===== config.mk =====
export PLATFORM = asap7
export DESIGN_NAME = sram_burst_arbiter_flat
export DESIGN_NICKNAME = d
export VERILOG_FILES = /design/src/rtl/sram_burst_arbiter_if.sv /design/src/rtl/sram_burst_arbiter.sv /design/src/flat_wrapper.sv
export SDC_FILE = /design/constraint.sdc
export NUM_CORES = 1
export LEC_CHECK = 0
export ABC_CLOCK_PERIOD_IN_PS = 450
export BUFFER_PORTS_ARGS = -buffer_cell BUFx3_ASAP7_75t_R
export CAP_MARGIN = 0
export CORE_ASPECT_RATIO = 0.75
export CORE_MARGIN = 2.5
export CORE_UTILIZATION = 58
export CORNER = TC
export DETAILED_ROUTE_END_ITERATION = 8
export PLACE_DENSITY = 0.88
export REMOVE_ABC_BUFFERS = 1
export SKIP_CTS_REPAIR_TIMING = 1
export SYNTH_ARGS = -nofsm -noshare
export SYNTH_HDL_FRONTEND = slang
export SYNTH_SLANG_ARGS = --single-unit

===== constraint.sdc =====
# times in ps, capacitances in fF
create_clock -name clk -period 450 [get_ports clk]
set_input_delay 67.5 -clock clk [delete_from_list [all_inputs] [get_ports clk]]
set_output_delay 67.5 -clock clk [all_outputs]
set_load 1 [all_outputs]

===== src/rtl/sram_burst_arbiter_if.sv =====
// Bus bundle between two burst requesters, the arbiter and a single-port SRAM.
// Ports: none (clk/rst_n stay plain module ports).
//   req_i/we_i/addr_i/len_i/wdata_i : per-requester burst request (slice k = requester k)
//   gnt_o/beat_o/rvalid_o/rdata_o/busy_o : arbiter status back to requesters
//   sram_* : SRAM control/data; sram_dout is driven by the SRAM
// Modports: master = requesters + SRAM side, slave = arbiter side.
interface sram_burst_arbiter_if #(
    parameter int unsigned N_addr = 5,
    parameter int unsigned N_data = 2,
    parameter int unsigned N_cnt  = 4
);
    logic [1:0]          req_i;
    logic [1:0]          we_i;
    logic [2*N_addr-1:0] addr_i;
    logic [2*N_cnt-1:0]  len_i;
    logic [2*N_data-1:0] wdata_i;
    logic [1:0]          gnt_o;
    logic [1:0]          beat_o;
    logic [1:0]          rvalid_o;
    logic [N_data-1:0]   rdata_o;
    logic                busy_o;
    logic                sram_write_en;
    logic                sram_sense_en;
    logic [N_addr-1:0]   sram_addr;
    logic [N_data-1:0]   sram_din;
    logic [N_data-1:0]   sram_dout;

    modport master (
        output req_i, we_i, addr_i, len_i, wdata_i, sram_dout,
        input  gnt_o, beat_o, rvalid_o, rdata_o, busy_o,
               sram_write_en, sram_sense_en, sram_addr, sram_din
    );

    modport slave (
        input  req_i, we_i, addr_i, len_i, wdata_i, sram_dout,
        output gnt_o, beat_o, rvalid_o, rdata_o, busy_o,
               sram_write_en, sram_sense_en, sram_addr, sram_din
    );
endinterface


===== src/rtl/sram_burst_arbiter.sv =====
// Two-requester round-robin burst arbiter driving a single-port SRAM.
// Ports:
//   clk   : clock, all state changes on posedge
//   rst_n : asynchronous active-low reset
//   bus   : sram_burst_arbiter_if.slave (requests in, grants/beats/read data out,
//           SRAM enables/address/write data out, SRAM read data in)
// Sequence per burst: IDLE -> GRANT (1 cycle) -> ACCESS (len+1 beats) -> RECOVER (1 cycle).
module sram_burst_arbiter #(
    parameter int unsigned N_addr = 5,
    parameter int unsigned N_data = 2,
    parameter int unsigned N_cnt  = 4
) (
    input logic                  clk,
    input logic                  rst_n,
    sram_burst_arbiter_if.slave  bus
);
    typedef enum logic [1:0] {IDLE, GRANT, ACCESS, RECOVER} state_t;

    state_t            state;
    logic              owner;
    logic              last_owner;
    logic              we_q;
    logic [N_cnt-1:0]  len_q;
    logic [N_cnt-1:0]  cnt;

    logic              pick_c;
    logic [1:0]        owner_oh_c;
    logic              start_we_c;
    logic [N_addr-1:0] start_addr_c;
    logic [N_cnt-1:0]  start_len_c;
    logic [N_data-1:0] owner_wdata_c;

    // Round-robin pick and per-owner slice selection
    always_comb begin
        pick_c = bus.req_i[1];
        if (bus.req_i == 2'b11) begin
            pick_c = ~last_owner;
        end
        owner_oh_c    = owner ? 2'b10 : 2'b01;
        start_we_c    = owner ? bus.we_i[1] : bus.we_i[0];
        start_addr_c  = owner ? bus.addr_i[2*N_addr-1:N_addr] : bus.addr_i[N_addr-1:0];
        start_len_c   = owner ? bus.len_i[2*N_cnt-1:N_cnt]    : bus.len_i[N_cnt-1:0];
        owner_wdata_c = owner ? bus.wdata_i[2*N_data-1:N_data] : bus.wdata_i[N_data-1:0];
    end

    // Write data passes straight through so the SRAM sees the owner's data of the beat cycle itself
    assign bus.sram_din = (state == ACCESS && we_q) ? owner_wdata_c : '0;

    // Controller FSM with registered outputs
    always_ff @(posedge clk or negedge rst_n) begin
        if (!rst_n) begin
            state             <= IDLE;
            owner             <= 1'b0;
            last_owner        <= 1'b1;
            we_q              <= 1'b0;
            len_q             <= '0;
            cnt               <= '0;
            bus.gnt_o         <= '0;
            bus.beat_o        <= '0;
            bus.rvalid_o      <= '0;
            bus.rdata_o       <= '0;
            bus.busy_o        <= 1'b0;
            bus.sram_write_en <= 1'b0;
            bus.sram_sense_en <= 1'b0;
            bus.sram_addr     <= '0;
        end else begin
            bus.gnt_o    <= '0;
            bus.rvalid_o <= '0;
            case (state)
                IDLE: begin
                    if (|bus.req_i) begin
                        owner      <= pick_c;
                        bus.gnt_o  <= pick_c ? 2'b10 : 2'b01;
                        bus.busy_o <= 1'b1;
                        state      <= GRANT;
                    end
                end
                GRANT: begin
                    we_q              <= start_we_c;
                    len_q             <= start_len_c;
                    last_owner        <= owner;
                    cnt               <= '0;
                    bus.beat_o        <= owner_oh_c;
                    bus.sram_addr     <= start_addr_c;
                    bus.sram_write_en <= start_we_c;
                    bus.sram_sense_en <= ~start_we_c;
                    state             <= ACCESS;
                end
                ACCESS: begin
                    // Read data is captured at the end of its beat; valid shows the cycle after
                    if (!we_q) begin
                        bus.rdata_o  <= bus.sram_dout;
                        bus.rvalid_o <= owner_oh_c;
                    end
                    // Compare against len instead of counting to len+1 so len=all-ones cannot overflow
                    if (cnt == len_q) begin
                        bus.beat_o        <= '0;
                        bus.sram_write_en <= 1'b0;
                        bus.sram_sense_en <= 1'b0;
                        state             <= RECOVER;
                    end else begin
                        cnt           <= cnt + N_cnt'(1);
                        bus.sram_addr <= bus.sram_addr + N_addr'(1);
                    end
                end
                RECOVER: begin
                    bus.busy_o <= 1'b0;
                    state      <= IDLE;
                end
                default: begin
                    state <= IDLE;
                end
            endcase
        end
    end
endmodule


===== src/flat_wrapper.sv =====
// flat-port wrapper written by rule: the top's interface ports become plain ports
module sram_burst_arbiter_flat 
#(
    parameter int unsigned N_addr = 5,
    parameter int unsigned N_data = 2,
    parameter int unsigned N_cnt  = 4
)
  (clk, rst_n, bus_req_i, bus_we_i, bus_addr_i, bus_len_i, bus_wdata_i, bus_sram_dout, bus_gnt_o, bus_beat_o, bus_rvalid_o, bus_rdata_o, bus_busy_o, bus_sram_write_en, bus_sram_sense_en, bus_sram_addr, bus_sram_din);
  sram_burst_arbiter_if #(.N_addr(N_addr), .N_data(N_data), .N_cnt(N_cnt)) bus_i ();
  input logic clk;
  input logic rst_n;
  input wire logic [$bits(bus_i.req_i)-1:0] bus_req_i;
  input wire logic [$bits(bus_i.we_i)-1:0] bus_we_i;
  input wire logic [$bits(bus_i.addr_i)-1:0] bus_addr_i;
  input wire logic [$bits(bus_i.len_i)-1:0] bus_len_i;
  input wire logic [$bits(bus_i.wdata_i)-1:0] bus_wdata_i;
  input wire logic [$bits(bus_i.sram_dout)-1:0] bus_sram_dout;
  output wire logic [$bits(bus_i.gnt_o)-1:0] bus_gnt_o;
  output wire logic [$bits(bus_i.beat_o)-1:0] bus_beat_o;
  output wire logic [$bits(bus_i.rvalid_o)-1:0] bus_rvalid_o;
  output wire logic [$bits(bus_i.rdata_o)-1:0] bus_rdata_o;
  output wire logic [$bits(bus_i.busy_o)-1:0] bus_busy_o;
  output wire logic [$bits(bus_i.sram_write_en)-1:0] bus_sram_write_en;
  output wire logic [$bits(bus_i.sram_sense_en)-1:0] bus_sram_sense_en;
  output wire logic [$bits(bus_i.sram_addr)-1:0] bus_sram_addr;
  output wire logic [$bits(bus_i.sram_din)-1:0] bus_sram_din;
  assign bus_i.req_i = bus_req_i;
  assign bus_i.we_i = bus_we_i;
  assign bus_i.addr_i = bus_addr_i;
  assign bus_i.len_i = bus_len_i;
  assign bus_i.wdata_i = bus_wdata_i;
  assign bus_i.sram_dout = bus_sram_dout;
  assign bus_gnt_o = bus_i.gnt_o;
  assign bus_beat_o = bus_i.beat_o;
  assign bus_rvalid_o = bus_i.rvalid_o;
  assign bus_rdata_o = bus_i.rdata_o;
  assign bus_busy_o = bus_i.busy_o;
  assign bus_sram_write_en = bus_i.sram_write_en;
  assign bus_sram_sense_en = bus_i.sram_sense_en;
  assign bus_sram_addr = bus_i.sram_addr;
  assign bus_sram_din = bus_i.sram_din;
  sram_burst_arbiter #(.N_addr(N_addr), .N_data(N_data), .N_cnt(N_cnt)) u_core (.clk(clk), .rst_n(rst_n), .bus(bus_i));
endmodule

# Word level (Yosys, flattened, before mapping)
# Index checks and enable logic that the tools add are counted.
[word_totals]
input_bits = 30
output_inout_bits = 18
elab_cells = 64
ff_bits = 29
[op_classes]
n_bitwise = 3
n_addsub = 2
muxes = 26
reduce_logical = 11
eq_ne = 8
[ops]
columns = ["cell", "n"]
rows = [
  ["$mux 2", 11],
  ["$reduce_and 2->1", 6],
  ["$mux 5", 2],
  ["$pmux 5 s2", 1],
  ["$mux 4", 2],
  ["$pmux 2 s4", 1],
  ["$pmux 4 s2", 1],
  ["$eq 2x2->1 const B", 3],
  ["$pmux 1 s2", 3],
  ["$add 5x1->5 const B", 1],
  ["$add 4x1->4 const B", 1],
  ["$eq 4x4->1", 1],
  ["$mux 1", 4],
  ["$ne 2x2->1 const B", 2],
  ["$pmux 2 s2", 1],
  ["$reduce_bool 2->1", 2],
  ["$not 1->1", 3],
  ["$eq 2x1->1 const B", 1],
  ["$logic_not 2->1", 1],
  ["$ne 2x1->1 const B", 1],
  ["$reduce_or 2->1", 1],
  ["$logic_and 1x1->1", 1],
]

# Logic depth before layout (Yosys ltp)
# Gate-level depths: netlist (run 1).
[logic_depth]
depth_word = 5
depth_mapped = 6
ltp_nobuf = 4

# Least setup slack after synthesis (run 1)
# No wires, ideal clock.
[synth_path]
path_kind = "register -> output"
from = "reg u_core.owner"
to = "out bus_sram_din[0]"
setup_slack_ps = 194.9
path_buffers = 2
arrival_time_ps = 187.6
required_time_ps = 382.5
stages_incl_launch_ff = 6
path_cell_list = "DFFASRHQNx1 INVx1 BUFx2 BUFx2 AO21x1 AND3x1"
[synth_via]
elab_chain_cells = 2
[synth_lines]
columns = ["element", "line", "source"]
rows = [
  ["from (decl)", "sram_burst_arbiter.sv:20", "logic owner;"],
  ["from (signal assigned)", "sram_burst_arbiter.sv:72", "owner <= pick_c;"],
  ["$mux 2", "sram_burst_arbiter.sv:43", "owner_wdata_c = owner ? bus.wdata_i[2*N_data-1:N_data] : bus.wdata_i[N_data-1:0];"],
  ["$mux 2", "sram_burst_arbiter.sv:47", "assign bus.sram_din = (state == ACCESS && we_q) ? owner_wdata_c : '0;"],
  ["to (decl)", "flat_wrapper.sv:26", "output wire logic [$bits(bus_i.sram_din)-1:0] bus_sram_din;"],
]
# No other way between the ends.

# Worst setup path after layout (run 1)
[layout_path]
from = "reg u_core.state[1]"
to = "out bus_sram_din[0]"
[layout_via]
elab_chain_cells = 3
[layout_lines]
columns = ["element", "line", "source"]
rows = [
  ["from (decl)", "sram_burst_arbiter.sv:19", "state_t state;"],
  ["from (signal assigned)", "sram_burst_arbiter.sv:52", "state <= IDLE;"],
  ["from (signal assigned)", "sram_burst_arbiter.sv:75", "state <= GRANT;"],
  ["from (signal assigned)", "sram_burst_arbiter.sv:87", "state <= ACCESS;"],
  ["$eq 2x2->1", "sram_burst_arbiter.sv:47", ""],
  ["$logic_and 1x1->1", "sram_burst_arbiter.sv:47", ""],
  ["$mux 2", "sram_burst_arbiter.sv:47", ""],
]
# No other way between the ends.

==> results of run 1 <==
-- worst register-to-register path, stage by stage (launching register included) --
cell and delay [ps]:
DFFASRHQNx1 92, INVx2 35, NAND2x1 76, OA33x2 51
AND4x2 34
-- through the flow --
stage	cells	utilization (%)
after global placement	285	75.6
after detailed placement	285	75.6
final	292	77.1
after CTS	292	77.1
after global routing	292	77.1
after floorplan	197	-
-- layout by cell type, fill, tap and decap left out, drive strengths merged, types with 8 or more instances in the layout --
master     count
TIEHI         29
BUF           55
AND3           9
DFFASRHQN     29
AND2          13
OA211          8
AO21          11
NAND2         12
INV           26
-- state kept, by name, indices dropped and copies added (netlist names), 2 cells and up --
signal / count
u_core.bus.gnt_o: 2
u_core.state: 2
u_core.len_q: 4
u_core.bus.beat_o: 2
u_core.bus.rdata_o: 2
u_core.bus.rvalid_o: 2
u_core.cnt: 4
u_core.bus.sram_addr: 5
-- cell families (layout without fill, tap and decap cells) --
kind of cell / Yosys count / in the layout / synth area share [%]
flops: 29 / 29 / 42.8
compound gates: 44 / 44 / 19.6
fa+ha+maj: 1 / 1 / 0.568
buf+inv: 37 / 81 / 9.08
simple gates: 58 / 58 / 21.5
xor+xnor: 10 / 10 / 6.30
other cells: 1 / 29 / 0.170
-- layout make-up --
type                    instances  area (um2)
multi-input cells             113        12.3
flip-flops and latches         29        11.0
fillers                       224        9.40
repair buffers                 48        4.20
tie cells                      29        1.27
well taps                      40        1.17
inverters                      26        1.15
clock buffers                   7       0.612
-- metal layers --
layer	GRT usage, %	vias up	wire length, um
M7	0	-	0
M6	0	0	0
M5	2.46	0	45
M4	2.56	43	84
M3	9.23	166	259
M2	11.3	983	189
M1	-	721	-
-- final timing paths --
kind                                                       from                              endpoint  slack, ps  cells after the start
setup reg to reg                    u_core.state[0]$_DFFE_PN0P_   u_core.bus.sram_addr[4]$_DFFE_PN0P_        148                      4
hold / removal                                            rst_n     u_core.bus.rdata_o[0]$_DFFE_PN0P_         22                      1
hold reg to reg            u_core.bus.sram_write_en$_DFFE_PN0P_  u_core.bus.sram_write_en$_DFFE_PN0P_         55                      1
setup / recovery                    u_core.state[1]$_DFFE_PN0P_                       bus_sram_din[0]         95                      4
max in group asynchronous                                 rst_n         u_core.last_owner$_DFFE_PN1P_        371                      1
min in group clk                                   bus_req_i[0]         u_core.bus.gnt_o[0]$_DFF_PN0_         35                      2
-- power by group --
| group | internal (mW) | total, mW | switching, mW |
|---|---|---|---|
| clock | 0.0208 | 0.0449 | 0.0241 |
| combinational | 0.153 | 0.271 | 0.119 |
| sequential | 0.124 | 0.172 | 0.0480 |
==> impl_metrics.csv, run 1 <==
group,metric,value,unit
cts,clock_latency,49,ps
detailed_routing,drc_errors,0,
cts,root_buffer,"BUFx2",
sta,drv_slew,0,
logic_synthesis,synthMostInstantiatedCell,"DFFASRHQNx1",
place,post-place-ws,151,ps
setup_path,worstSetupStartpointType,"flop",
detailed_routing,wl,578,um
logic_synthesis,yosysSeqAreaShare,42.8,%
detailed_routing,firstDrtPassIters,4,
place,hpwlAfterDp,472,um
cts,cts_buffers,5,
cells_and_area,fin_area,31.7,um2
grt,grt_max_degree,30,
cts,cts.reportedPaths.clkPinSlew,25,ps
logic_synthesis,netlist_top_cells_count,"DFFASRHQNx1 (29), INVx1 (25), AND2x2 (12), AO21x1 (11), NAND2x1 (11)",
floorplan,fp.dieArea,137,um2
logic_synthesis,ys_ff_latch,29,
sta,finalHoldViolCount,0,
cts,cts_buffer_depth,2,
cts,cts.sinks,29,
setup_path,critPathMaxStageDelay,101,ps
setup_path,cpLargestDelayFamily,"flip-flops",
floorplan,die_h,10.8,um
power_and_ir_drop,p_per_area,15400,nW/um2
sta,period_minus_slack,355,ps
cells_and_area,final_nets,282,
logic_synthesis,synthFlopType,"DFFASRHQNx1",
power_and_ir_drop,p_total,0.488,mW
floorplan,dieWidth,12.7,um
logic_synthesis,synthArstFlopShare,100,%
sta,fin_ws,95.1,ps
setup_path,worstSetupEndpointType,"primary output",
logic_synthesis,synth_warnings,1,
sta,setup_viol,0,
grt,overflow,0,
cts,htreeDepth,2,
detailed_routing,dr.first_iter.drc_count,71,
setup_path,crit_chain,"INVx1 > AND2x2 > AND3x1 > BUFx3",
setup_path,crit_buf_inv,2,
sta,totalNegativeSetupSlack,0,ps
cells_and_area,area_delta_synth_final,23.4,%
setup_path,crit_type,"reg2out",
floorplan,num_rows,20,
logic_synthesis,synth_top_area_cell,"DFFASRHQNx1",
setup_path,slowest_stage,"DFFASRHQNx1",
grt,grt_pass1_vias,1732,
grt,grt.total_usage,5.18,%
floorplan,ioPinCount,48,
detailed_routing,via_count,1913,
place,postPlaceCellArea,31.1,um2
detailed_routing,wl_per_cell,1.98,um
logic_synthesis,syn-mean-instance-area,0.143,um2
sta,rsz0062_at_grt,"false",
power_and_ir_drop,peakVddDrop,0.00485,V
logic_synthesis,netlist_area,25.7,um2
sta,fmax,2820,MHz
floorplan,coreArea,41.1,um2
sta,slew_headroom,54.7,%
setup_path,crit_arrival,287,ps
place,gp_congestion,0.546,
detailed_routing,antenna_left,0,
logic_synthesis,ys_top_cells_by_area,"DFFASRHQNx1 (43%), INVx1 (4.3%), AND2x2 (4.1%)",
detailed_routing,via_per_inst,6.55,
run_status,outcome,"finished, final reports clean",
cells_and_area,num_antenna_cells,0,
logic_synthesis,synth_top_area_share,42.8,%
floorplan,initial_core_util,62.5,%
power_and_ir_drop,p_leak,22.2,nW
cts,tritoncts,"built",
hold_path,hold_class,"in2async",
sta,hold_slack,21.5,ps
cells_and_area,drive_gt1_share,41.7,%
place,portBuffers,47,
sta,clock_skew,3.84,ps
sta,timing.final.crit_share,78.9,%
grt,grt_first_pass_wirelength,898,um
logic_synthesis,syn-instance-count,180,
sta,tightestPinTransition,145,ps
setup_path,crit_fanout,12,
run,maxCapViolCount,0,
logic_synthesis,synth_cell_types,37,
setup_path,required,383,ps
No activity file was read; power rests on OpenSTA's default activity.
==> run 2, diff against run 1 <==
ABC_AREA = 1   (was unset)
ABC_CLOCK_PERIOD_IN_PS = 310   (was 450)
CORE_UTILIZATION = 49   (was 58)
PLACE_DENSITY = 0.79   (was 0.88)
clock period = 310 ps   (was 450 ps; I/O delays follow)
==> run 2 against run 1 <==
Effect of this change:
- sequential cell count did not move
- non-clock buffer count increased by 5
- first-iteration DRC count fell by 24%
- clock-buffer cell count did not move
- clock power is 58% higher
- final cell count increased by 6.5%
- die area up 11%
- sequential power increased by 28%
- largest cell class unchanged
- highest routed layer unchanged
==> impl_metrics.csv, run 2 <==
group,metric,value,unit
run_status,outcome,"finished, final reports clean",
hold_path,min_to,"u_core.len_q[1]$_DFFE_PN0P_",
setup_path,r2r_end,"u_core.bus.sram_addr[2]$_DFFE_PN0P_",
setup_path,crit_fanout,11,
sta,fmax,3440,MHz
cells_and_area,reg_top3,"u_core.bus.sram_addr: 5 flops, u_core.cnt: 4 flops, u_core.len_q: 4 flops",
run,maxCapViolCount,0,
power_and_ir_drop,swShare,45.5,%
power_and_ir_drop,p_switching,0.337,mW
sta,totalNegativeSetupSlack,0,ps
setup_path,crit_type,"reg2out",
cells_and_area,final_nets,296,
sta,setup_viol,0,
logic_synthesis,synthFlopType,"DFFASRHQNx1",
detailed_routing,wl_per_cell,1.76,um
power_and_ir_drop,peakVddDrop,0.00854,V
logic_synthesis,syn-instance-count,185,
cts,clock_latency,51,ps
setup_path,slowest_stage,"DFFASRHQNx1",
detailed_routing,dr.first_iter.drc_count,54,
sta,timing.final.crit_share,93.9,%
cells_and_area,fin_cells,311,
hold_path,min_path_cells,2,
cts,cts_buffers,5,
power_and_ir_drop,p_seq_share,29.9,%
setup_path,crit_buf_inv,2,
cells_and_area,area_delta_synth_final,26.9,%
grt,grt.total_usage,4.46,%
setup_path,worstSetupEndpointType,"primary output",
power_and_ir_drop,clock_power_share,9.6,%
floorplan,ioPinCount,48,
detailed_routing,via_per_inst,5.88,
floorplan,num_rows,22,
floorplan,coreArea,49.7,um2
setup_path,required,264,ps
setup_path,critPathMaxStageDelay,65,ps
detailed_routing,via_count,1828,
sta,hold_slack,12.8,ps
setup_path,r2r_start,"u_core.cnt[0]$_DFFE_PN0P_",
power_and_ir_drop,p_per_area,22400,nW/um2
logic_synthesis,synth_warnings,1,
setup_path,reg2regPathDepth,6,
cts,cts_buffer_depth,2,
place,hpwlAfterDp,454,um
cts,tritoncts,"built",
cells_and_area,drive_gt1_share,31.8,%
sta,slew_headroom,68.1,%
setup_path,rrSetupSlack,58,ps
detailed_routing,firstDrtPassIters,2,
cts,cts.reportedPaths.clkPinSlew,30,ps
cells_and_area,fin_area,33.0,um2
sta,tightestPinTransition,102,ps
logic_synthesis,syn-mean-instance-area,0.141,um2
floorplan,dieWidth,13.4,um
logic_synthesis,synthMostInstantiatedCell,"DFFASRHQNx1",
cells_and_area,finish.utilization,66.4,%
logic_synthesis,synth_top_area_share,42.2,%
logic_synthesis,synth_cell_types,24,
logic_synthesis,synth_top_area_cell,"DFFASRHQNx1",
logic_synthesis,synthArstFlopShare,100,%
setup_path,cpLargestDelayFamily,"buffers and inverters",
logic_synthesis,netlist_area,26.0,um2
logic_synthesis,ys_ff_latch,29,
place,postPlaceCellArea,32.2,um2
floorplan,die_h,11.3,um
cts,htreeDepth,2,
grt,grt_pass1_vias,1702,
hold_path,hold_path_startpoint,"bus_len_i[5]",
power_and_ir_drop,p_leak,22.2,nW
cells_and_area,mostFrequentLayoutCell,"BUFx3",
cts,root_buffer,"BUFx2",
logic_synthesis,yosysSeqAreaShare,42.2,%
place,place_inst,301,
detailed_routing,drc_errors,0,
cells_and_area,largest_register_ff_count,5,
cells_and_area,num_antenna_cells,0,
logic_synthesis,ys_top_cells_by_area,"DFFASRHQNx1 (42%), OAI21x1 (11%), NAND2x1 (7.1%)",
detailed_routing,wl,546,um
setup_path,crit_arrival,245,ps
place,portBuffers,47,
floorplan,initial_core_util,52.3,%
sta,drv_slew,0,
sta,clock_skew,5.05,ps
detailed_routing,antenna_left,0,
grt,overflow,0,
sta,period_minus_slack,291,ps
grt,grt_max_degree,30,
setup_path,crit_chain,"INVx1 > AO21x1 > AND3x1 > BUFx3",
hold_path,hold_class,"in2reg",
place,gp_congestion,0.523,
sta,rsz0062_at_grt,"false",
cts,cts.sinks,29,
cells_and_area,final_cell_mix,"BUFx3 (52), DFFASRHQNx1 (29), TIEHIx1 (29)",
sta,finalHoldViolCount,0,
logic_synthesis,netlist_top_cells_count,"DFFASRHQNx1 (29), INVx1 (27), OAI21x1 (24), NAND2x1 (21), NOR2x1 (15)",
power_and_ir_drop,p_comb_share,60.5,%
setup_path,worstSetupStartpointType,"flop",
floorplan,fp.dieArea,152,um2
grt,grt_first_pass_wirelength,855,um
cells_and_area,top_register,"u_core.bus.sram_addr",
power_and_ir_drop,internal_power,0.404,mW
[run 2: cell count changes in the layout (fill, tap and decap cells not counted), moves of 4 or more]
cell and change:
OA21x2 -5, OAI21x1 +22, OR4x1 -4, BUFx3 +4
NAND2x1 +10, OA211x2 -8, NOR2x1 +9
[run 2: worst max-delay path by stage]
stage | to | startpoint | slack, ps | cells past startpoint
after global routing | bus_sram_din[1] | u_core.owner$_DFFE_PN0P_ | 8 | 4
after CTS | bus_sram_din[1] | u_core.state[0]$_DFFE_PN0P_ | 10 | 4
after detailed placement | u_core.cnt[3]$_DFFE_PN0P_ | u_core.cnt[0]$_DFFE_PN0P_ | 58 | 6
final | bus_sram_din[1] | u_core.owner$_DFFE_PN0P_ | 19 | 4
after floorplan | u_core.bus.sram_addr[3]$_DFFE_PN0P_ | u_core.state[1]$_DFFE_PN0P_ | 32 | 5
after global placement | u_core.cnt[2]$_DFFE_PN0P_ | u_core.state[0]$_DFFE_PN0P_ | 60 | 5
[run 2: area by class of cell]
| class | count | area, um2 |
|---|---|---|
| Clock buffer | 7 | 0.612 |
| Inverter | 29 | 1.30 |
| Fill cell | 288 | 16.7 |
| Tie cell | 29 | 1.27 |
| Tap cell | 44 | 1.28 |
| Multi-Input combinational cell | 119 | 12.9 |
| Clock inverter | 1 | 0.0729 |
| Timing Repair Buffer | 53 | 4.62 |
| Sequential cell | 29 | 11.0 |
[run 2: worst register-to-register path, stage delays in order, from the launching register on]
cell         delay, ps
DFFASRHQNx1         94
XOR2x1              35
NOR2x1              16
AOI21x1             22
BUFx3               37
OAI21x1             15
NAND2x1             14
[run 2: logic make-up after synthesis]
group	share of synthesized area, %
and+or+nand+nor	22.8
DFF	42.2
other	0.168
buffers and inverters	8.12
xor gates and xnor gates	7.00
AOI/OAI and AO/OA	19.7
[run 2: metal layers]
layer	routed length, um	vias to the layer above	global-route usage [%]
M7	0	-	0
M6	0	0	0
M5	25	0	1.51
M4	77	24	3.15
M3	232	112	7.78
M2	210	981	9.53
M1	-	711	-
[run 2: through the flow]
stage / total power, mW / setup WS, ps
global route: 0.774 / 8.06
global placement: 0.670 / 60.0
floorplan: 0.581 / 32.2
finish: 0.741 / 19.0
detailed placement: 0.676 / 58.3
CTS: 0.744 / 9.56
[run 2: power groups by stage]
stage,sequential [mW],combinational (mW),clock [mW]
floorplan,0.233,0.349,0
global placement,0.226,0.444,0
detailed placement,0.227,0.448,0
CTS,0.224,0.449,0.0714
global route,0.224,0.474,0.0757
finish,0.221,0.449,0.0710
